## src/rtl/wishbone_classic_arbiter_if.sv

```systemverilog
// Bus bundle between NUM_CTRL Wishbone classic controllers, the arbiter and one device port.
// The slave modport is the arbiter's view; master is the controllers-plus-device environment.
interface wishbone_classic_arbiter_if #(
  parameter int NUM_CTRL  = 2,
  parameter int ADR_WIDTH = 16,
  parameter int DAT_WIDTH = 8
);
  logic [NUM_CTRL-1:0]           ctrl_cyc_i;
  logic [NUM_CTRL-1:0]           ctrl_stb_i;
  logic [NUM_CTRL-1:0]           ctrl_we_i;
  logic [NUM_CTRL*ADR_WIDTH-1:0] ctrl_adr_i;
  logic [NUM_CTRL*DAT_WIDTH-1:0] ctrl_dat_i;
  logic [DAT_WIDTH-1:0]          ctrl_dat_o;
  logic [NUM_CTRL-1:0]           ctrl_ack_o;
  logic [NUM_CTRL-1:0]           ctrl_err_o;
  logic [NUM_CTRL-1:0]           ctrl_rty_o;
  logic                          dev_cyc_o;
  logic                          dev_stb_o;
  logic                          dev_we_o;
  logic [ADR_WIDTH-1:0]          dev_adr_o;
  logic [DAT_WIDTH-1:0]          dev_dat_o;
  logic [DAT_WIDTH-1:0]          dev_dat_i;
  logic                          dev_ack_i;
  logic                          dev_err_i;
  logic                          dev_rty_i;

  modport slave (
    input  ctrl_cyc_i, ctrl_stb_i, ctrl_we_i, ctrl_adr_i, ctrl_dat_i,
    output ctrl_dat_o, ctrl_ack_o, ctrl_err_o, ctrl_rty_o,
    output dev_cyc_o, dev_stb_o, dev_we_o, dev_adr_o, dev_dat_o,
    input  dev_dat_i, dev_ack_i, dev_err_i, dev_rty_i
  );

  modport master (
    output ctrl_cyc_i, ctrl_stb_i, ctrl_we_i, ctrl_adr_i, ctrl_dat_i,
    input  ctrl_dat_o, ctrl_ack_o, ctrl_err_o, ctrl_rty_o,
    input  dev_cyc_o, dev_stb_o, dev_we_o, dev_adr_o, dev_dat_o,
    output dev_dat_i, dev_ack_i, dev_err_i, dev_rty_i
  );
endinterface

```

## src/rtl/wishbone_classic_arbiter.sv

```systemverilog
// Round-robin arbiter granting a shared Wishbone classic device port for whole cycles,
// with a watchdog that aborts stalled strobes and answers the owner with a single err.
module wishbone_classic_arbiter #(
  parameter int NUM_CTRL  = 2,
  parameter int ADR_WIDTH = 16,
  parameter int DAT_WIDTH = 8,
  parameter int TIMEOUT   = 255
) (
  input  logic                  clk_i,
  input  logic                  rst_ni,
  wishbone_classic_arbiter_if.slave bus,
  output logic [NUM_CTRL-1:0]   grant_o
);
  localparam int IDX_W = (NUM_CTRL > 1) ? $clog2(NUM_CTRL) : 1;
  localparam int CNT_W = (TIMEOUT > 0) ? $clog2(TIMEOUT + 1) : 1;

  typedef enum logic [1:0] {IDLE, OWN, ABORT} state_e;

  state_e              state_q, state_d;
  logic [NUM_CTRL-1:0] grant_q, grant_d;
  // Owner index while granted; doubles as the last-granted round-robin pointer.
  logic [IDX_W-1:0]    idx_q, idx_d;
  logic [CNT_W-1:0]    wdog_q, wdog_d;
  logic                err_pend_q, err_pend_d;

  logic own_cyc, own_stb, dev_resp, stalled, wdog_hit, found;
  int   cand;

  assign own_cyc  = bus.ctrl_cyc_i[idx_q];
  assign own_stb  = bus.ctrl_stb_i[idx_q];
  assign dev_resp = bus.dev_ack_i | bus.dev_err_i | bus.dev_rty_i;
  assign stalled  = (state_q == OWN) && own_stb && !dev_resp;
  // Abort on the edge at which the stall count would reach TIMEOUT; a response that cycle wins.
  assign wdog_hit = (TIMEOUT > 0) && stalled && ((int'(wdog_q) + 1) == TIMEOUT);

  always_comb begin
    state_d    = state_q;
    grant_d    = grant_q;
    idx_d      = idx_q;
    wdog_d     = '0;
    err_pend_d = 1'b0;
    found      = 1'b0;
    cand       = 0;
    unique case (state_q)
      IDLE: begin
        for (int k = 1; k <= NUM_CTRL; k++) begin
          cand = (int'(idx_q) + k) % NUM_CTRL;
          if (!found && bus.ctrl_cyc_i[cand]) begin
            found          = 1'b1;
            idx_d          = IDX_W'(cand);
            grant_d        = '0;
            grant_d[cand]  = 1'b1;
            state_d        = OWN;
          end
        end
      end
      OWN: begin
        if (!own_cyc) begin
          state_d = IDLE;
          grant_d = '0;
        end else if (wdog_hit) begin
          state_d    = ABORT;
          err_pend_d = 1'b1;
        end else if (stalled && (TIMEOUT > 0)) begin
          wdog_d = wdog_q + CNT_W'(1);
        end
      end
      ABORT: begin
        if (!own_cyc) begin
          state_d = IDLE;
          grant_d = '0;
        end
      end
      default: begin
        state_d = IDLE;
        grant_d = '0;
      end
    endcase
  end

  always_ff @(posedge clk_i) begin
    if (!rst_ni) begin
      state_q    <= IDLE;
      grant_q    <= '0;
      idx_q      <= IDX_W'(NUM_CTRL - 1);
      wdog_q     <= '0;
      err_pend_q <= 1'b0;
    end else begin
      state_q    <= state_d;
      grant_q    <= grant_d;
      idx_q      <= idx_d;
      wdog_q     <= wdog_d;
      err_pend_q <= err_pend_d;
    end
  end

  assign grant_o        = grant_q;
  assign bus.ctrl_dat_o = bus.dev_dat_i;

  // Device side follows the owner only in OWN; ABORT isolates the device and ignores its responses.
  always_comb begin
    bus.dev_cyc_o  = 1'b0;
    bus.dev_stb_o  = 1'b0;
    bus.dev_we_o   = 1'b0;
    bus.dev_adr_o  = '0;
    bus.dev_dat_o  = '0;
    bus.ctrl_ack_o = '0;
    bus.ctrl_err_o = '0;
    bus.ctrl_rty_o = '0;
    if (state_q == OWN) begin
      bus.dev_cyc_o  = own_cyc;
      bus.dev_stb_o  = own_stb;
      bus.dev_we_o   = bus.ctrl_we_i[idx_q];
      bus.dev_adr_o  = bus.ctrl_adr_i[int'(idx_q)*ADR_WIDTH +: ADR_WIDTH];
      bus.dev_dat_o  = bus.ctrl_dat_i[int'(idx_q)*DAT_WIDTH +: DAT_WIDTH];
      bus.ctrl_ack_o = grant_q & {NUM_CTRL{bus.dev_ack_i}};
      bus.ctrl_err_o = grant_q & {NUM_CTRL{bus.dev_err_i}};
      bus.ctrl_rty_o = grant_q & {NUM_CTRL{bus.dev_rty_i}};
    end else if (state_q == ABORT) begin
      bus.ctrl_err_o = grant_q & {NUM_CTRL{err_pend_q}};
    end
  end
endmodule
```

## src/flat_wrapper.sv

```systemverilog
// flat-port wrapper written by rule: the top's interface ports become plain ports
module wishbone_classic_arbiter_flat 
#(
  parameter int NUM_CTRL  = 2,
  parameter int ADR_WIDTH = 16,
  parameter int DAT_WIDTH = 8,
  parameter int TIMEOUT   = 255
)
  (clk_i, rst_ni, grant_o, bus_ctrl_cyc_i, bus_ctrl_stb_i, bus_ctrl_we_i, bus_ctrl_adr_i, bus_ctrl_dat_i, bus_ctrl_dat_o, bus_ctrl_ack_o, bus_ctrl_err_o, bus_ctrl_rty_o, bus_dev_cyc_o, bus_dev_stb_o, bus_dev_we_o, bus_dev_adr_o, bus_dev_dat_o, bus_dev_dat_i, bus_dev_ack_i, bus_dev_err_i, bus_dev_rty_i);
  wishbone_classic_arbiter_if #(.NUM_CTRL(NUM_CTRL), .ADR_WIDTH(ADR_WIDTH), .DAT_WIDTH(DAT_WIDTH)) bus_i ();
  input  logic clk_i;
  input  logic rst_ni;
  output logic [NUM_CTRL-1:0] grant_o;
  input wire logic [$bits(bus_i.ctrl_cyc_i)-1:0] bus_ctrl_cyc_i;
  input wire logic [$bits(bus_i.ctrl_stb_i)-1:0] bus_ctrl_stb_i;
  input wire logic [$bits(bus_i.ctrl_we_i)-1:0] bus_ctrl_we_i;
  input wire logic [$bits(bus_i.ctrl_adr_i)-1:0] bus_ctrl_adr_i;
  input wire logic [$bits(bus_i.ctrl_dat_i)-1:0] bus_ctrl_dat_i;
  output wire logic [$bits(bus_i.ctrl_dat_o)-1:0] bus_ctrl_dat_o;
  output wire logic [$bits(bus_i.ctrl_ack_o)-1:0] bus_ctrl_ack_o;
  output wire logic [$bits(bus_i.ctrl_err_o)-1:0] bus_ctrl_err_o;
  output wire logic [$bits(bus_i.ctrl_rty_o)-1:0] bus_ctrl_rty_o;
  output wire logic [$bits(bus_i.dev_cyc_o)-1:0] bus_dev_cyc_o;
  output wire logic [$bits(bus_i.dev_stb_o)-1:0] bus_dev_stb_o;
  output wire logic [$bits(bus_i.dev_we_o)-1:0] bus_dev_we_o;
  output wire logic [$bits(bus_i.dev_adr_o)-1:0] bus_dev_adr_o;
  output wire logic [$bits(bus_i.dev_dat_o)-1:0] bus_dev_dat_o;
  input wire logic [$bits(bus_i.dev_dat_i)-1:0] bus_dev_dat_i;
  input wire logic [$bits(bus_i.dev_ack_i)-1:0] bus_dev_ack_i;
  input wire logic [$bits(bus_i.dev_err_i)-1:0] bus_dev_err_i;
  input wire logic [$bits(bus_i.dev_rty_i)-1:0] bus_dev_rty_i;
  assign bus_i.ctrl_cyc_i = bus_ctrl_cyc_i;
  assign bus_i.ctrl_stb_i = bus_ctrl_stb_i;
  assign bus_i.ctrl_we_i = bus_ctrl_we_i;
  assign bus_i.ctrl_adr_i = bus_ctrl_adr_i;
  assign bus_i.ctrl_dat_i = bus_ctrl_dat_i;
  assign bus_ctrl_dat_o = bus_i.ctrl_dat_o;
  assign bus_ctrl_ack_o = bus_i.ctrl_ack_o;
  assign bus_ctrl_err_o = bus_i.ctrl_err_o;
  assign bus_ctrl_rty_o = bus_i.ctrl_rty_o;
  assign bus_dev_cyc_o = bus_i.dev_cyc_o;
  assign bus_dev_stb_o = bus_i.dev_stb_o;
  assign bus_dev_we_o = bus_i.dev_we_o;
  assign bus_dev_adr_o = bus_i.dev_adr_o;
  assign bus_dev_dat_o = bus_i.dev_dat_o;
  assign bus_i.dev_dat_i = bus_dev_dat_i;
  assign bus_i.dev_ack_i = bus_dev_ack_i;
  assign bus_i.dev_err_i = bus_dev_err_i;
  assign bus_i.dev_rty_i = bus_dev_rty_i;
  wishbone_classic_arbiter #(.NUM_CTRL(NUM_CTRL), .ADR_WIDTH(ADR_WIDTH), .DAT_WIDTH(DAT_WIDTH), .TIMEOUT(TIMEOUT)) u_core (.clk_i(clk_i), .rst_ni(rst_ni), .bus(bus_i), .grant_o(grant_o));
endmodule
```

## config.mk

```make
export PLATFORM = asap7
export DESIGN_NAME = wishbone_classic_arbiter_flat
export DESIGN_NICKNAME = d
export VERILOG_FILES = /design/src/rtl/wishbone_classic_arbiter_if.sv /design/src/rtl/wishbone_classic_arbiter.sv /design/src/flat_wrapper.sv
export SDC_FILE = /design/constraint.sdc
export NUM_CORES = 1
export LEC_CHECK = 0
export ABC_CLOCK_PERIOD_IN_PS = 450
export BUFFER_PORTS_ARGS = -buffer_cell BUFx2_ASAP7_75t_R
export CORE_ASPECT_RATIO = 0.7
export CORE_MARGIN = 1
export CORE_UTILIZATION = 45
export CORNER = BC
export DETAILED_ROUTE_END_ITERATION = 8
export PLACE_DENSITY = 0.93
export SLEW_MARGIN = 20
export SYNTH_ARGS = -nofsm -noshare
export SYNTH_HDL_FRONTEND = slang
export SYNTH_SLANG_ARGS = --single-unit
```

## constraint.sdc

```tcl
# times in ps, capacitances in fF
create_clock -name clk_i -period 450 [get_ports clk_i]
set_clock_uncertainty 15 [all_clocks]
set_input_delay 45 -clock clk_i [delete_from_list [all_inputs] [get_ports clk_i]]
set_output_delay 45 -clock clk_i [all_outputs]
set_load 3 [all_outputs]
```

=== Yosys cells after proc, flatten, opt, wreduce, memory -nomap -nowiden ===
Index checks and enable logic that the tools add are counted.

* Bits in registers: 14
* Latch bits: 0
* RAM bits: 0
* Bits in read-only memories: 0
* Bits of input ports: 67
* Output and inout port bits: 43
* Logic and storage cells: 90
* Memories: 0

* $add $sub $neg: 4
* Multipliers: 0
* Divide/modulo/power cells: 0
* Order comparisons: 5
* Equality and inequality tests: 7
* Shift operators: 2
* Multiplexer cells: 39
* Bitwise logic cells: 12
* Reduce and logical (&&, ||, !) cells: 16

{| class="wikitable"
|+ Operators by type and width
! operator !! number
|-
| 32-bit by 9-bit equality test with 1-bit output, second input constant || 1
|-
| 32-bit by 6-bit indexed part select with 16-bit output || 1
|-
| 1-bit two-way mux || 22
|-
| 2-bit two-way mux || 11
|-
| 16-bit two-way mux || 1
|-
| 16-bit by 5-bit indexed part select with 8-bit output || 1
|-
| 8-bit by 1-bit adder with 9-bit output, second input constant || 1
|-
| 8-bit by 1-bit adder with 8-bit output, second input constant || 1
|-
| 2-bit AND || 4
|-
| 8-bit two-way mux || 1
|-
| 1-bit logical AND || 6
|-
| 2-bit by 3-bit less-than comparator with 1-bit output, second input constant || 2
|-
| 2-bit one-hot mux with 3 select lines || 1
|-
| 3-bit AND reduction || 2
|-
| 5-bit OR reduction || 1
|-
| 2-bit by 1-bit greater-or-equal comparator with 1-bit output, second input constant || 2
|-
| 2-bit inequality test, second input constant || 2
|-
| 1-bit NOT || 4
|-
| 2-bit one-hot mux with 2 select lines || 1
|-
| 2-bit AND reduction || 2
|-
| 3-bit by 1-bit inequality test with 1-bit output, second input constant || 1
|-
| 3-bit inequality test, second input constant || 1
|-
| 1-bit adder, second input constant || 2
|-
| 1-bit AND, first input constant || 2
|-
| 9 further kinds || 12
|}

=== Longest topological paths before layout ===
Gate-level depths: netlist of run 1.

* Word-level depth: 11
* Gate-level depth with buffers: 5
* Mapped depth without buffers: 5

=== Worst setup path before layout of run 1 ===
OpenSTA, ideal clock, no wires.

* Kind: flip-flop to output port
* Start: register u_core.idx_q
* End: output bus_dev_adr_o[10]
* Data arrival time: 142.7 ps
* Required time: 390.0 ps
* Setup slack: 247.3 ps
* Stages on the path, launching flop included: 6
* Path buffers: 2
* Path through: DFFHQNx1 > BUFx2 > BUFx2 > AND2x2 > AO21x1 > AND2x2

* Longest elaborated chain between the ends: 2

{| class="wikitable"
|+ Ends and longest elaborated chain
! what !! RTL line !! RTL
|-
| start: declaration || wishbone_classic_arbiter.sv:22 || <nowiki>logic [IDX_W-1:0] idx_q, idx_d;</nowiki>
|-
| start signal: assignment || wishbone_classic_arbiter.sv:85 || <nowiki>idx_q <= IDX_W'(NUM_CTRL - 1);</nowiki>
|-
| start signal: assignment || wishbone_classic_arbiter.sv:91 || <nowiki>idx_q <= idx_d;</nowiki>
|-
| 32-bit by 6-bit indexed part select with 16-bit output || wishbone_classic_arbiter.sv:114 || <nowiki>bus.dev_adr_o = bus.ctrl_adr_i[int'(idx_q)*ADR_WIDTH +: ADR_WIDTH];</nowiki>
|-
| 16-bit two-way mux || wishbone_classic_arbiter.sv:110 || <nowiki>if (state_q == OWN) begin</nowiki>
|-
| end: declaration || flat_wrapper.sv:26 || <nowiki>output wire logic [$bits(bus_i.dev_adr_o)-1:0] bus_dev_adr_o;</nowiki>
|}

No other way between the ends.

=== Worst setup path after layout of run 1 ===
* Start: register u_core.idx_q
* End: output bus_dev_stb_o

* Longest elaborated chain between the ends: 3

{| class="wikitable"
|+ Ends and longest elaborated chain
! what !! RTL line !! RTL
|-
| 1-bit two-way mux (not written as such) (2 in series) || wishbone_classic_arbiter.sv:30 || <nowiki>assign own_stb = bus.ctrl_stb_i[idx_q];</nowiki>
|-
| 1-bit two-way mux || wishbone_classic_arbiter.sv:110 ||
|-
| end: declaration || flat_wrapper.sv:24 || <nowiki>output wire logic [$bits(bus_i.dev_stb_o)-1:0] bus_dev_stb_o;</nowiki>
|}

No other way between the ends. The select of a mux whose other input is x is not followed.

==> flow_metrics.py, run 1 <==
metrics = {
    "logic_synthesis": {
        "synth_fp_nets": 247,
        "synth_cells": 180,
        "synth_area_leaders": "AND2x2, DFFHQNx1, AO21x1",
        "yosys.area_share.simple_pct": 48.24,
        "yosysSeqAreaShare_pct": 21.96,
        "synthDistinctLibCells": 23,
        "synthFlopType": "DFFHQNx1",
        "ys_ff_latch": 14,
        "synth.cell_area_um2": 18.59,
        "synth_comb_area_leader": "simple AND/OR/NAND/NOR gates",
        "netlist.area_leader.share_pct": 28.24,
        "synth-xor-area-share_pct": 2.588,
        "synth_compound_area_share_pct": 18.04,
        "yosysTopAreaCell": "AND2x2",
        "yosysWarnings": 1,
        "async_flop_share_pct": 0,
        "synthAdderAreaFrac_pct": 0,
        "syn-mean-instance-area_um2": 0.1033,
    },
    "timing": {
        "slew_headroom_pct": 50.19,
        "setup_tns_ps": 0,
        "hold_slack_ps": 16.94,
        "drv_slew": 0,
        "worst-slew-pin-transition_ps": 159.4,
        "max_freq_ghz": 3.059,
        "timing.final.crit_share_pct": 72.64,
        "setup_viol": 0,
        "fin_crit_ps": 326.9,
        "rsz0062_at_grt": "no",
        "hold_viol": 0,
    },
    "power_and_ir_drop": {
        "p_sw_mw": 0.04466,
        "p_clk_share_pct": 20.5,
        "ir_drop_uv": 1235,
        "swShare_pct": 31.11,
        "pwr-share-comb_pct": 43.7,
        "p_per_area_nw_per_um2": 5598,
        "internal_power_mw": 0.09890,
        "seqPwrFrac_pct": 35.8,
        "p_leak_nw": 17.19,
    },
    "clock_network": {
        "cts.sinks": 14,
        "postCtsResizedCells": 0,
        "cts-hold-fix-buffers": 0,
        "cts_made_buffers": 3,
        "htreeDepth": 1,
        "insertion_delay_ps": 31,
        "cts_tree": "done",
        "cts.clk_slew.worst_paths_ps": 19,
        "cts_setup_buffers": 0,
        "clock_path_buffers": 2,
        "cts-root-buf": "BUFx2",
    },
    "global_routing": {
        "globalRouteOverflowTotal": 0,
        "grt_pass1_wl_um": 714,
        "grtUsageTotal_pct": 7.912,
        "first_global_vias": 1690,
        "grt_start_max_net_pins": 35,
    },
    "place": {
        "numPortBuffers": 93,
        "dp_hpwl_um": 411.3,
        "routabilityCongestion": 0.5200,
        "place_area_um2": 25.31,
    },
    "critical_path": {
        "worst_ep_arrival_time_ps": 267,
        "cp.required_ps": 390,
        "startpoint_type": "flip-flop",
        "cp_max_fo": 33,
        "crit_type": "reg2out",
        "worstSetupEndpointType": "primary output",
    },
    "route": {
        "wl_um": 470,
        "first_iter_violations": 29,
        "drtAntennaViolNets": 0,
        "wire_per_inst_um": 1.572,
        "drt_pass1_iterations": 3,
        "drcViolationCount": 0,
        "num_vias": 1737,
        "vias_per_cell": 5.809,
    },
    "layout": {
        "n_antenna_cell": 0,
        "final_core_util_pct": 65.66,
        "final_cell_area_um2": 25.65,
        "areaGrowthSynthToFinish_pct": 37.96,
        "drive_above_1_share_pct": 67.43,
        "nets": 329,
    },
    "die": {
        "fp.dieW_um": 9.682,
        "ios": 110,
        "rows": 19,
        "core_area_um2": 39.06,
        "start_util_pct": 47.59,
        "die_area_um2": 71.42,
        "die_h_um": 7.377,
    },
    "flow_run": {
        "cap_viol_max_count": 0,
    },
    "worst_hold_path": {
        "hp-class": "in2reg",
    },
    "status": {
        "status": "finished clean",
    },
}
Yosys cell counts (3+ instances only):
| master | number |
|---|---|
| AND3x1 | 8 |
| OR2x2 | 4 |
| XOR2x2 | 3 |
| NAND2x1 | 5 |
| BUFx2 | 16 |
| AO21x1 | 29 |
| NOR2x1 | 4 |
| AND3x2 | 6 |
| AND2x2 | 60 |
| OR3x1 | 6 |
| INVx1 | 11 |
| DFFHQNx1 | 14 |
metal layers:
| metal | track usage [%] | routed length, um | up-vias |
|---|---|---|---|
| M1 | - | - | 746 |
| M3 | 14.23 | 164 | 146 |
| M6 | 0.5525 | 3 | 0 |
| M2 | 17.61 | 160 | 779 |
| M4 | 3.837 | 87 | 62 |
| M5 | 2.875 | 54 | 4 |
| M7 | 0 | 0 | - |
path summary, 6_finish.rpt:
kind,depth (start not counted),slack (ps),startpoint,end
setup reg to reg,5,162,u_core.idx_q$_SDFFE_PN1P_,u_core.wdog_q[3]$_SDFF_PP0_
hold reg to reg,2,31,u_core.wdog_q[6]$_SDFF_PP0_,u_core.wdog_q[6]$_SDFF_PP0_
hold / removal,2,17,rst_ni,u_core.grant_o[0]$_SDFFE_PN0P_
setup / recovery,4,123,u_core.idx_q$_SDFFE_PN1P_,bus_dev_stb_o
sequential cells by signal, indices dropped and copies added (netlist names):
register / cells
u_core.err_pend_q: 1
u_core.wdog_q: 8
u_core.state_q: 2
u_core.idx_q: 1
u_core.grant_o: 2
stage by stage:
| stage | worst slack, ps | total power, mW | cells |
|---|---|---|---|
| global placement | 161.6 | 0.1156 | 295 |
| CTS | 125.7 | 0.1440 | 299 |
| detailed placement | 159.6 | 0.1161 | 295 |
| global route | 112.4 | 0.1480 | 299 |
| finish | 123.1 | 0.1436 | 299 |
| floorplan | 247.3 | 0.09696 | 180 |
placed cells by master (no fill, tap or decap):
| cell | n |
|---|---|
| BUFx2 | 96 |
| AND2x2 | 60 |
| AO21x1 | 29 |
| DFFHQNx1 | 14 |
| INVx1 | 11 |
| AND3x1 | 8 |
| OR3x1 | 6 |
| AND3x2 | 6 |
| NAND2x1 | 5 |
| NOR2x1 | 4 |
| OR2x2 | 4 |
| XOR2x2 | 3 |
| AOI21x1 | 2 |
| AO32x1 | 2 |
| OA211x2 | 2 |
| INVx2 | 1 |
| AND3x4 | 1 |
| OR5x1 | 1 |
| AND4x1 | 1 |
| OR3x2 | 1 |
| OR4x1 | 1 |
| AND4x2 | 1 |
| OAI21x1 | 1 |
| BUFx4f | 1 |
critical path, cell delays in order, from the launching register on:
cell	delay (ps)
DFFHQNx1	101
INVx2	60
AO21x1	33
AND2x2	15
BUFx2	17
power by group through the flow:
stage	combinational, mW	clock [mW]	sequential (mW)
CTS	0.0630	0.0297	0.0514
global route	0.0652	0.0312	0.0515
global placement	0.0625	0	0.0531
detailed placement	0.0629	0	0.0532
finish	0.0627	0.0295	0.0514
floorplan	0.0461	0	0.0509
cell families (layout without fill, tap and decap cells):
group	after synthesis	count (layout)
AOI/OAI and AO/OA	36	36
buffers and inverters	28	109
xor gates and xnor gates	3	3
and+or+nand+nor	99	99
DFF	14	14
area by class of cell:
cell class	instances	area, um^2
Inverter	12	0.5395
Fill cell	230	13.41
Multi-Input combinational cell	138	12.80
Timing Repair Buffer	93	6.780
Tap cell	38	1.108
Clock buffer	4	0.3353
Sequential cell	14	4.082
No activity file was read; power rests on OpenSTA's default activity.
==> run 2, diff against run 1 <==
--- a/config.mk
+++ b/config.mk
@@ -5,14 +5,14 @@
 export SDC_FILE = /design/constraint.sdc
 export NUM_CORES = 1
 export LEC_CHECK = 0
-export ABC_CLOCK_PERIOD_IN_PS = 450
+export ABC_CLOCK_PERIOD_IN_PS = 270
 export BUFFER_PORTS_ARGS = -buffer_cell BUFx2_ASAP7_75t_R
 export CORE_ASPECT_RATIO = 0.7
 export CORE_MARGIN = 1
-export CORE_UTILIZATION = 45
+export CORE_UTILIZATION = 38
 export CORNER = BC
 export DETAILED_ROUTE_END_ITERATION = 8
-export PLACE_DENSITY = 0.93
+export PLACE_DENSITY = 0.85
 export SLEW_MARGIN = 20
 export SYNTH_ARGS = -nofsm -noshare
 export SYNTH_HDL_FRONTEND = slang
==> constraint.sdc (replaced) <==
# times in ps, capacitances in fF
create_clock -name clk_i -period 270 [get_ports clk_i]
set_clock_uncertainty 15 [all_clocks]
set_input_delay 27 -clock clk_i [delete_from_list [all_inputs] [get_ports clk_i]]
set_output_delay 27 -clock clk_i [all_outputs]
set_load 3 [all_outputs]
==> flow_metrics.py, run 2 (same netlist as run 1, synthesis figures left out) <==
metrics = {
    "worst_hold_path": {
        "hp-class": "in2reg",
    },
    "power_and_ir_drop": {
        "p_sw_mw": 0.07362,
        "p_per_area_nw_per_um2": 8843,
        "p_clk_share_pct": 16.8,
        "swShare_pct": 32.05,
        "p_leak_nw": 17.38,
        "ir_drop_uv": 2656,
        "pwr-share-comb_pct": 47.4,
        "total_power_mw": 0.2297,
        "seqPwrFrac_pct": 35.8,
        "internal_power_mw": 0.1561,
    },
    "clock_network": {
        "cts_tree": "done",
        "cts.clk_slew.worst_paths_ps": 18,
        "cts_made_buffers": 3,
        "clock_path_buffers": 2,
        "cts.sinks": 14,
        "insertion_delay_ps": 31,
        "cts_setup_buffers": 0,
        "cts-root-buf": "BUFx2",
        "postCtsResizedCells": 0,
        "cts-hold-fix-buffers": 1,
        "htreeDepth": 1,
    },
    "layout": {
        "nets": 333,
        "areaGrowthSynthToFinish_pct": 39.76,
        "largest_reg_flops": 8,
        "n_antenna_cell": 0,
        "max_flop_register": "u_core.wdog_q",
        "layout_common_cells": "BUFx2, AND2x2, AO21x1",
        "fill_cells": 291,
        "drive_above_1_share_pct": 67.80,
        "final_common_cell": "BUFx2",
        "final_cell_area_um2": 25.98,
    },
    "global_routing": {
        "first_global_vias": 1741,
        "grtUsageTotal_pct": 6.974,
        "globalRouteOverflowTotal": 0,
        "grt_pass1_wl_um": 745,
        "grt_start_max_net_pins": 28,
    },
    "status": {
        "status": "finished clean",
    },
    "critical_path": {
        "cpLargestDelayFamily": "buffers and inverters",
        "cp_slowest_cell": "DFFHQNx1",
        "max_stage_delay_ps": 46,
        "startpoint_type": "flip-flop",
        "cp_max_fo": 19,
        "path_cells": "INVx1, NOR2x1, BUFx3, AND2x2, BUFx2",
        "worstSetupEndpointType": "primary output",
        "worst_ep_arrival_time_ps": 207,
        "crit_type": "reg2out",
        "crit_buf_inv": 3,
        "cp.required_ps": 228,
    },
    "timing": {
        "drv_slew": 0,
        "slew_headroom_pct": 74.89,
        "hold_viol": 0,
        "fin_ws_ps": 21.11,
        "timing.final.crit_share_pct": 92.18,
        "worst-slew-pin-transition_ps": 80.35,
        "setup_tns_ps": 0,
        "max_freq_ghz": 4.018,
        "fin_crit_ps": 248.9,
        "rsz0062_at_grt": "no",
        "setup_viol": 0,
        "hold_slack_ps": 11.32,
    },
    "die": {
        "die_area_um2": 81.33,
        "core_area_um2": 47.15,
        "die_h_um": 7.851,
        "fp.dieW_um": 10.36,
        "start_util_pct": 39.43,
        "ios": 110,
        "rows": 21,
    },
    "route": {
        "wl_m3_um": 175,
        "drt_pass1_iterations": 2,
        "wl_um": 480,
        "drtAntennaViolNets": 0,
        "wire_per_inst_um": 1.569,
        "drcViolationCount": 0,
        "wl_m4_um": 46,
        "first_iter_violations": 24,
        "num_vias": 1816,
        "vias_per_cell": 5.935,
        "wl_m2_um": 188,
    },
    "flow_run": {
        "cap_viol_max_count": 0,
    },
    "place": {
        "numPortBuffers": 93,
        "dp_hpwl_um": 416.1,
        "routabilityCongestion": 0.5118,
        "place_ws_ps": 56.93,
        "place_area_um2": 25.69,
    },
}
[run 2: cell count changes in the layout (fill, tap and decap cells not counted), sizes merged]
| cell | previous run | this run |
|---|---|---|
| BUF | 97 | 100 |
[run 2: stage by stage]
step / utilization (%) / instances
finish: 55.10 / 306
CTS: 55.10 / 306
global placement: 54.48 / 302
detailed placement: 54.48 / 302
global route: 55.10 / 306
floorplan: - / 180
[run 2: worst paths after layout]
| kind | startpoint | to | slack (ps) | cells after the start |
|---|---|---|---|---|
| max reg2reg | u_core.state_q[1]$_SDFFE_PN0P_ | u_core.wdog_q[3]$_SDFF_PP0_ | 63 | 5 |
| max | u_core.state_q[1]$_SDFFE_PN0P_ | bus_dev_dat_o[2] | 21 | 5 |
| min | rst_ni | u_core.grant_o[0]$_SDFFE_PN0P_ | 11 | 3 |
| min reg2reg | u_core.wdog_q[6]$_SDFF_PP0_ | u_core.wdog_q[6]$_SDFF_PP0_ | 31 | 2 |
[run 2: layout make-up]
cell class | count | area (um^2) | area share, %
clock buffer | 3 | 0.2187 | 0.8417
inverter | 12 | 0.5395 | 2.076
tap | 42 | 1.225 | 4.714
sequential | 14 | 4.082 | 15.71
multi-input combinational | 138 | 12.80 | 49.27
timing repair buffer | 97 | 7.115 | 27.38
[run 2: worst register-to-register path, stage by stage (launching register included)]
cell and delay [ps]:
DFFHQNx1 47, INVx1 15, NOR2x1 39, AND3x4 34
AND3x2 28, AND3x2 23
[run 2: routing by layer]
layer  part of all wire (%)  vias to the layer above  track usage (%)
M4                      9.6                       71            2.843
M5                       14                        2            4.107
M3                       36                      134            11.80
M2                       39                      856            15.80
M1                        -                      753                -
M6                        0                        0                0
M7                        0                        -                0
[run 2: power by group through the flow]
| stage | sequential (mW) | clock, mW | combinational, mW |
|---|---|---|---|
| global route | 0.0824 | 0.0419 | 0.114 |
| floorplan | 0.0848 | 0 | 0.0768 |
| global placement | 0.0851 | 0 | 0.108 |
| detailed placement | 0.0852 | 0 | 0.109 |
| finish | 0.0824 | 0.0386 | 0.109 |
| CTS | 0.0823 | 0.0394 | 0.110 |
==> run 3, diff against run 2 <==
--- a/config.mk
+++ b/config.mk
@@ -5,11 +5,12 @@
 export SDC_FILE = /design/constraint.sdc
 export NUM_CORES = 1
 export LEC_CHECK = 0
-export ABC_CLOCK_PERIOD_IN_PS = 270
+export ABC_AREA = 1
+export ABC_CLOCK_PERIOD_IN_PS = 210
 export BUFFER_PORTS_ARGS = -buffer_cell BUFx2_ASAP7_75t_R
 export CORE_ASPECT_RATIO = 0.7
 export CORE_MARGIN = 1
-export CORE_UTILIZATION = 38
+export CORE_UTILIZATION = 39
 export CORNER = BC
 export DETAILED_ROUTE_END_ITERATION = 8
 export PLACE_DENSITY = 0.85
==> constraint.sdc (replaced) <==
# times in ps, capacitances in fF
create_clock -name clk_i -period 210 [get_ports clk_i]
set_clock_uncertainty 15 [all_clocks]
set_input_delay 21 -clock clk_i [delete_from_list [all_inputs] [get_ports clk_i]]
set_output_delay 21 -clock clk_i [all_outputs]
set_load 3 [all_outputs]
==> flow_metrics.py, run 3 <==
metrics = {
    "timing": {
        "rsz0062_at_grt": "yes",
        "slew_headroom_pct": 82.68,
        "fin_ws_ps": -0.6753,
        "timing.final.crit_share_pct": 100.3,
        "worst-slew-pin-transition_ps": 55.43,
        "drv_slew": 0,
        "max_freq_ghz": 4.747,
        "setup_tns_ps": -0.9164,
        "setup_viol": 3,
        "hold_viol": 0,
        "fin_crit_ps": 210.7,
    },
    "layout": {
        "largest_reg_flops": 8,
        "max_flop_register": "u_core.wdog_q",
        "final_cells": 325,
        "fill_cells": 262,
        "layout_common_cells": "BUFx2, OA21x2, BUFx6f",
        "n_antenna_cell": 0,
        "multi_input_area_um2": 14.07,
        "drive_above_1_share_pct": 67.97,
        "final_common_cell": "BUFx2",
        "final_cell_area_um2": 31.46,
        "regArea_um2": 4.097,
        "areaGrowthSynthToFinish_pct": 54.70,
        "nets": 349,
    },
    "logic_synthesis": {
        "netlist.area_leader.share_pct": 26.59,
        "yosysWarnings": 1,
        "synth_cells": 181,
        "synth_fp_nets": 248,
        "ys_ff_latch": 14,
        "yosysSeqAreaShare_pct": 20.07,
        "synth_area_leaders": "OA21x2, DFFHQNx1, NOR2x1",
        "synth.cell_area_um2": 20.34,
        "async_flop_share_pct": 0,
        "synth_top_cells_by_count": "OA21x2, INVx1, NOR2x1",
        "synthDistinctLibCells": 27,
        "syn-mean-instance-area_um2": 0.1124,
        "yosysTopAreaCell": "OA21x2",
        "synthFlopType": "DFFHQNx1",
        "yosysMostFrequentCell": "OA21x2",
    },
    "status": {
        "status": "complete, but fails checks",
        "violations": "negative setup slack",
    },
    "place": {
        "numPortBuffers": 93,
        "placed_cells": 311,
        "place_area_um2": 28.01,
        "routabilityCongestion": 0.5290,
        "dp_hpwl_um": 448.1,
    },
    "global_routing": {
        "grt_pass1_wl_um": 889,
        "grtUsageTotal_pct": 7.930,
        "grt_start_max_net_pins": 28,
        "first_global_vias": 1897,
        "globalRouteOverflowTotal": 0,
    },
    "critical_path": {
        "startpoint_type": "flip-flop",
        "worst_ep_arrival_time_ps": 175,
        "r2r_start": "u_core.state_q[0]$_SDFFE_PN0P_",
        "cp_max_fo": 8,
        "cp.required_ps": 174,
        "r2r_setup_slack_ps": 11,
        "reg2reg_depth": 9,
        "worstSetupEndpointType": "primary output",
        "r2r-end": "u_core.wdog_q[1]$_SDFF_PP0_",
        "crit_type": "reg2out",
    },
    "die": {
        "ios": 110,
        "rows": 22,
        "core_area_um2": 51.00,
        "fp.dieW_um": 10.63,
        "die_area_um2": 85.49,
        "start_util_pct": 39.88,
        "die_h_um": 8.042,
    },
    "clock_network": {
        "clock_path_buffers": 2,
        "cts_made_buffers": 3,
        "cts.sinks": 14,
        "cts.clk_slew.worst_paths_ps": 19,
        "cts-root-buf": "BUFx2",
        "insertion_delay_ps": 32,
        "cts_tree": "done",
        "htreeDepth": 1,
    },
    "worst_hold_path": {
        "worstHoldPathCells": 3,
        "min_to": "u_core.idx_q$_SDFFE_PN1P_",
        "holdCritStartpoint": "bus_ctrl_cyc_i[1]",
        "hp-class": "in2reg",
    },
    "power_and_ir_drop": {
        "total_power_mw": 0.5993,
        "ir_drop_uv": 4683,
        "p_per_area_nw_per_um2": 19050,
        "p_leak_nw": 21.90,
    },
    "route": {
        "vias_per_cell": 6.234,
        "wire_per_inst_um": 1.818,
        "first_iter_violations": 26,
        "num_vias": 2026,
        "wl_m3_um": 260,
        "drtAntennaViolNets": 0,
        "wl_m2_um": 232,
        "wl_um": 591,
        "wl_m4_um": 64,
        "drt_pass1_iterations": 2,
        "drcViolationCount": 0,
    },
    "flow_run": {
        "cap_viol_max_count": 0,
    },
}
## run 3: cells by family (layout without fill, tap and decap cells)
logic type | Yosys count | after routing | synth area share, %
AO/OA/AOI/OAI | 72 | 72 | 37.35
XOR/XNOR | 3 | 3 | 2.366
adder cells (fa/ha/maj) | 1 | 1 | 0.6452
AND/OR/NAND/NOR | 55 | 55 | 28.82
buffers and inverters | 36 | 136 | 10.75
flip-flops | 14 | 14 | 20.07
## run 3: where the power goes
| group | switching, mW | internal (mW) |
|---|---|---|
| clock network | 0.0336 | 0.0307 |
| logic | 0.183 | 0.233 |
| registers | 0.00619 | 0.113 |
| total | 0.222 | 0.377 |
## run 3: how the worst max path moves through the flow
stage	startpoint	end	slack, ps	depth (start not counted)
CTS	u_core.state_q[0]$_SDFFE_PN0P_	bus_dev_dat_o[6]	-0.05	7
global route	u_core.state_q[0]$_SDFFE_PN0P_	bus_dev_dat_o[6]	-7	7
finish	u_core.state_q[0]$_SDFFE_PN0P_	bus_dev_adr_o[11]	-0.7	7
floorplan	u_core.wdog_q[2]$_SDFF_PP0_	u_core.wdog_q[0]$_SDFF_PP0_	12	8
global placement	u_core.wdog_q[1]$_SDFF_PP0_	u_core.wdog_q[6]$_SDFF_PP0_	12	7
detailed placement	u_core.wdog_q[3]$_SDFF_PP0_	u_core.wdog_q[0]$_SDFF_PP0_	10	8
## run 3: layout make-up
| type | instances | share of cell area (%) |
|---|---|---|
| multi-input cells | 131 | 44.72 |
| well taps | 44 | 4.078 |
| inverters | 20 | 3.151 |
| repair buffers | 112 | 33.97 |
| flip-flops and latches | 14 | 13.02 |
| clock buffers | 4 | 1.066 |
## run 3: timing repair
| action | 4_1_cts | 5_1_grt |
|---|---|---|
| resized for setup | 58 | 14 |
| pin swaps | 1 | 1 |
| setup buffers | 2 | 1 |
| cloned | 4 | 1 |
| endpoints found under the hold margin | 3 | 1 |
| hold buffers | 1 | 1 |
| endpoints found under the setup margin | 31 | 28 |
## run 3: critical path, stage by stage, from the launching register on
cell      delay (ps)
DFFHQNx1          42
INVx2             13
NAND2x2           10
INVx4             13
BUFx6f            16
OA21x2            16
OA21x2            17
BUFx6f            13
## run 3: per-layer routing
metal  global-route usage [%]  vias to the layer above  part of all wire [%]
M3                      14.99                      133                    44
M4                      2.585                       61                    11
M7                          0                        -                     0
M2                      17.90                     1027                    39
M1                          -                      799                     -
M6                     0.3053                        0                  0.17
M5                      3.099                        6                   5.4
## run 3: through the flow
step | worst slack (ps) | hold slack, ps | utilization [%]
floorplan | 11.59 | 6.676 | -
global placement | 11.65 | 24.90 | 54.92
detailed placement | 9.827 | 25.18 | 54.92
CTS | -0.04635 | 0.4387 | 59.78
global route | -6.649 | 8.670 | 61.69
finish | -0.6753 | 8.858 | 61.69
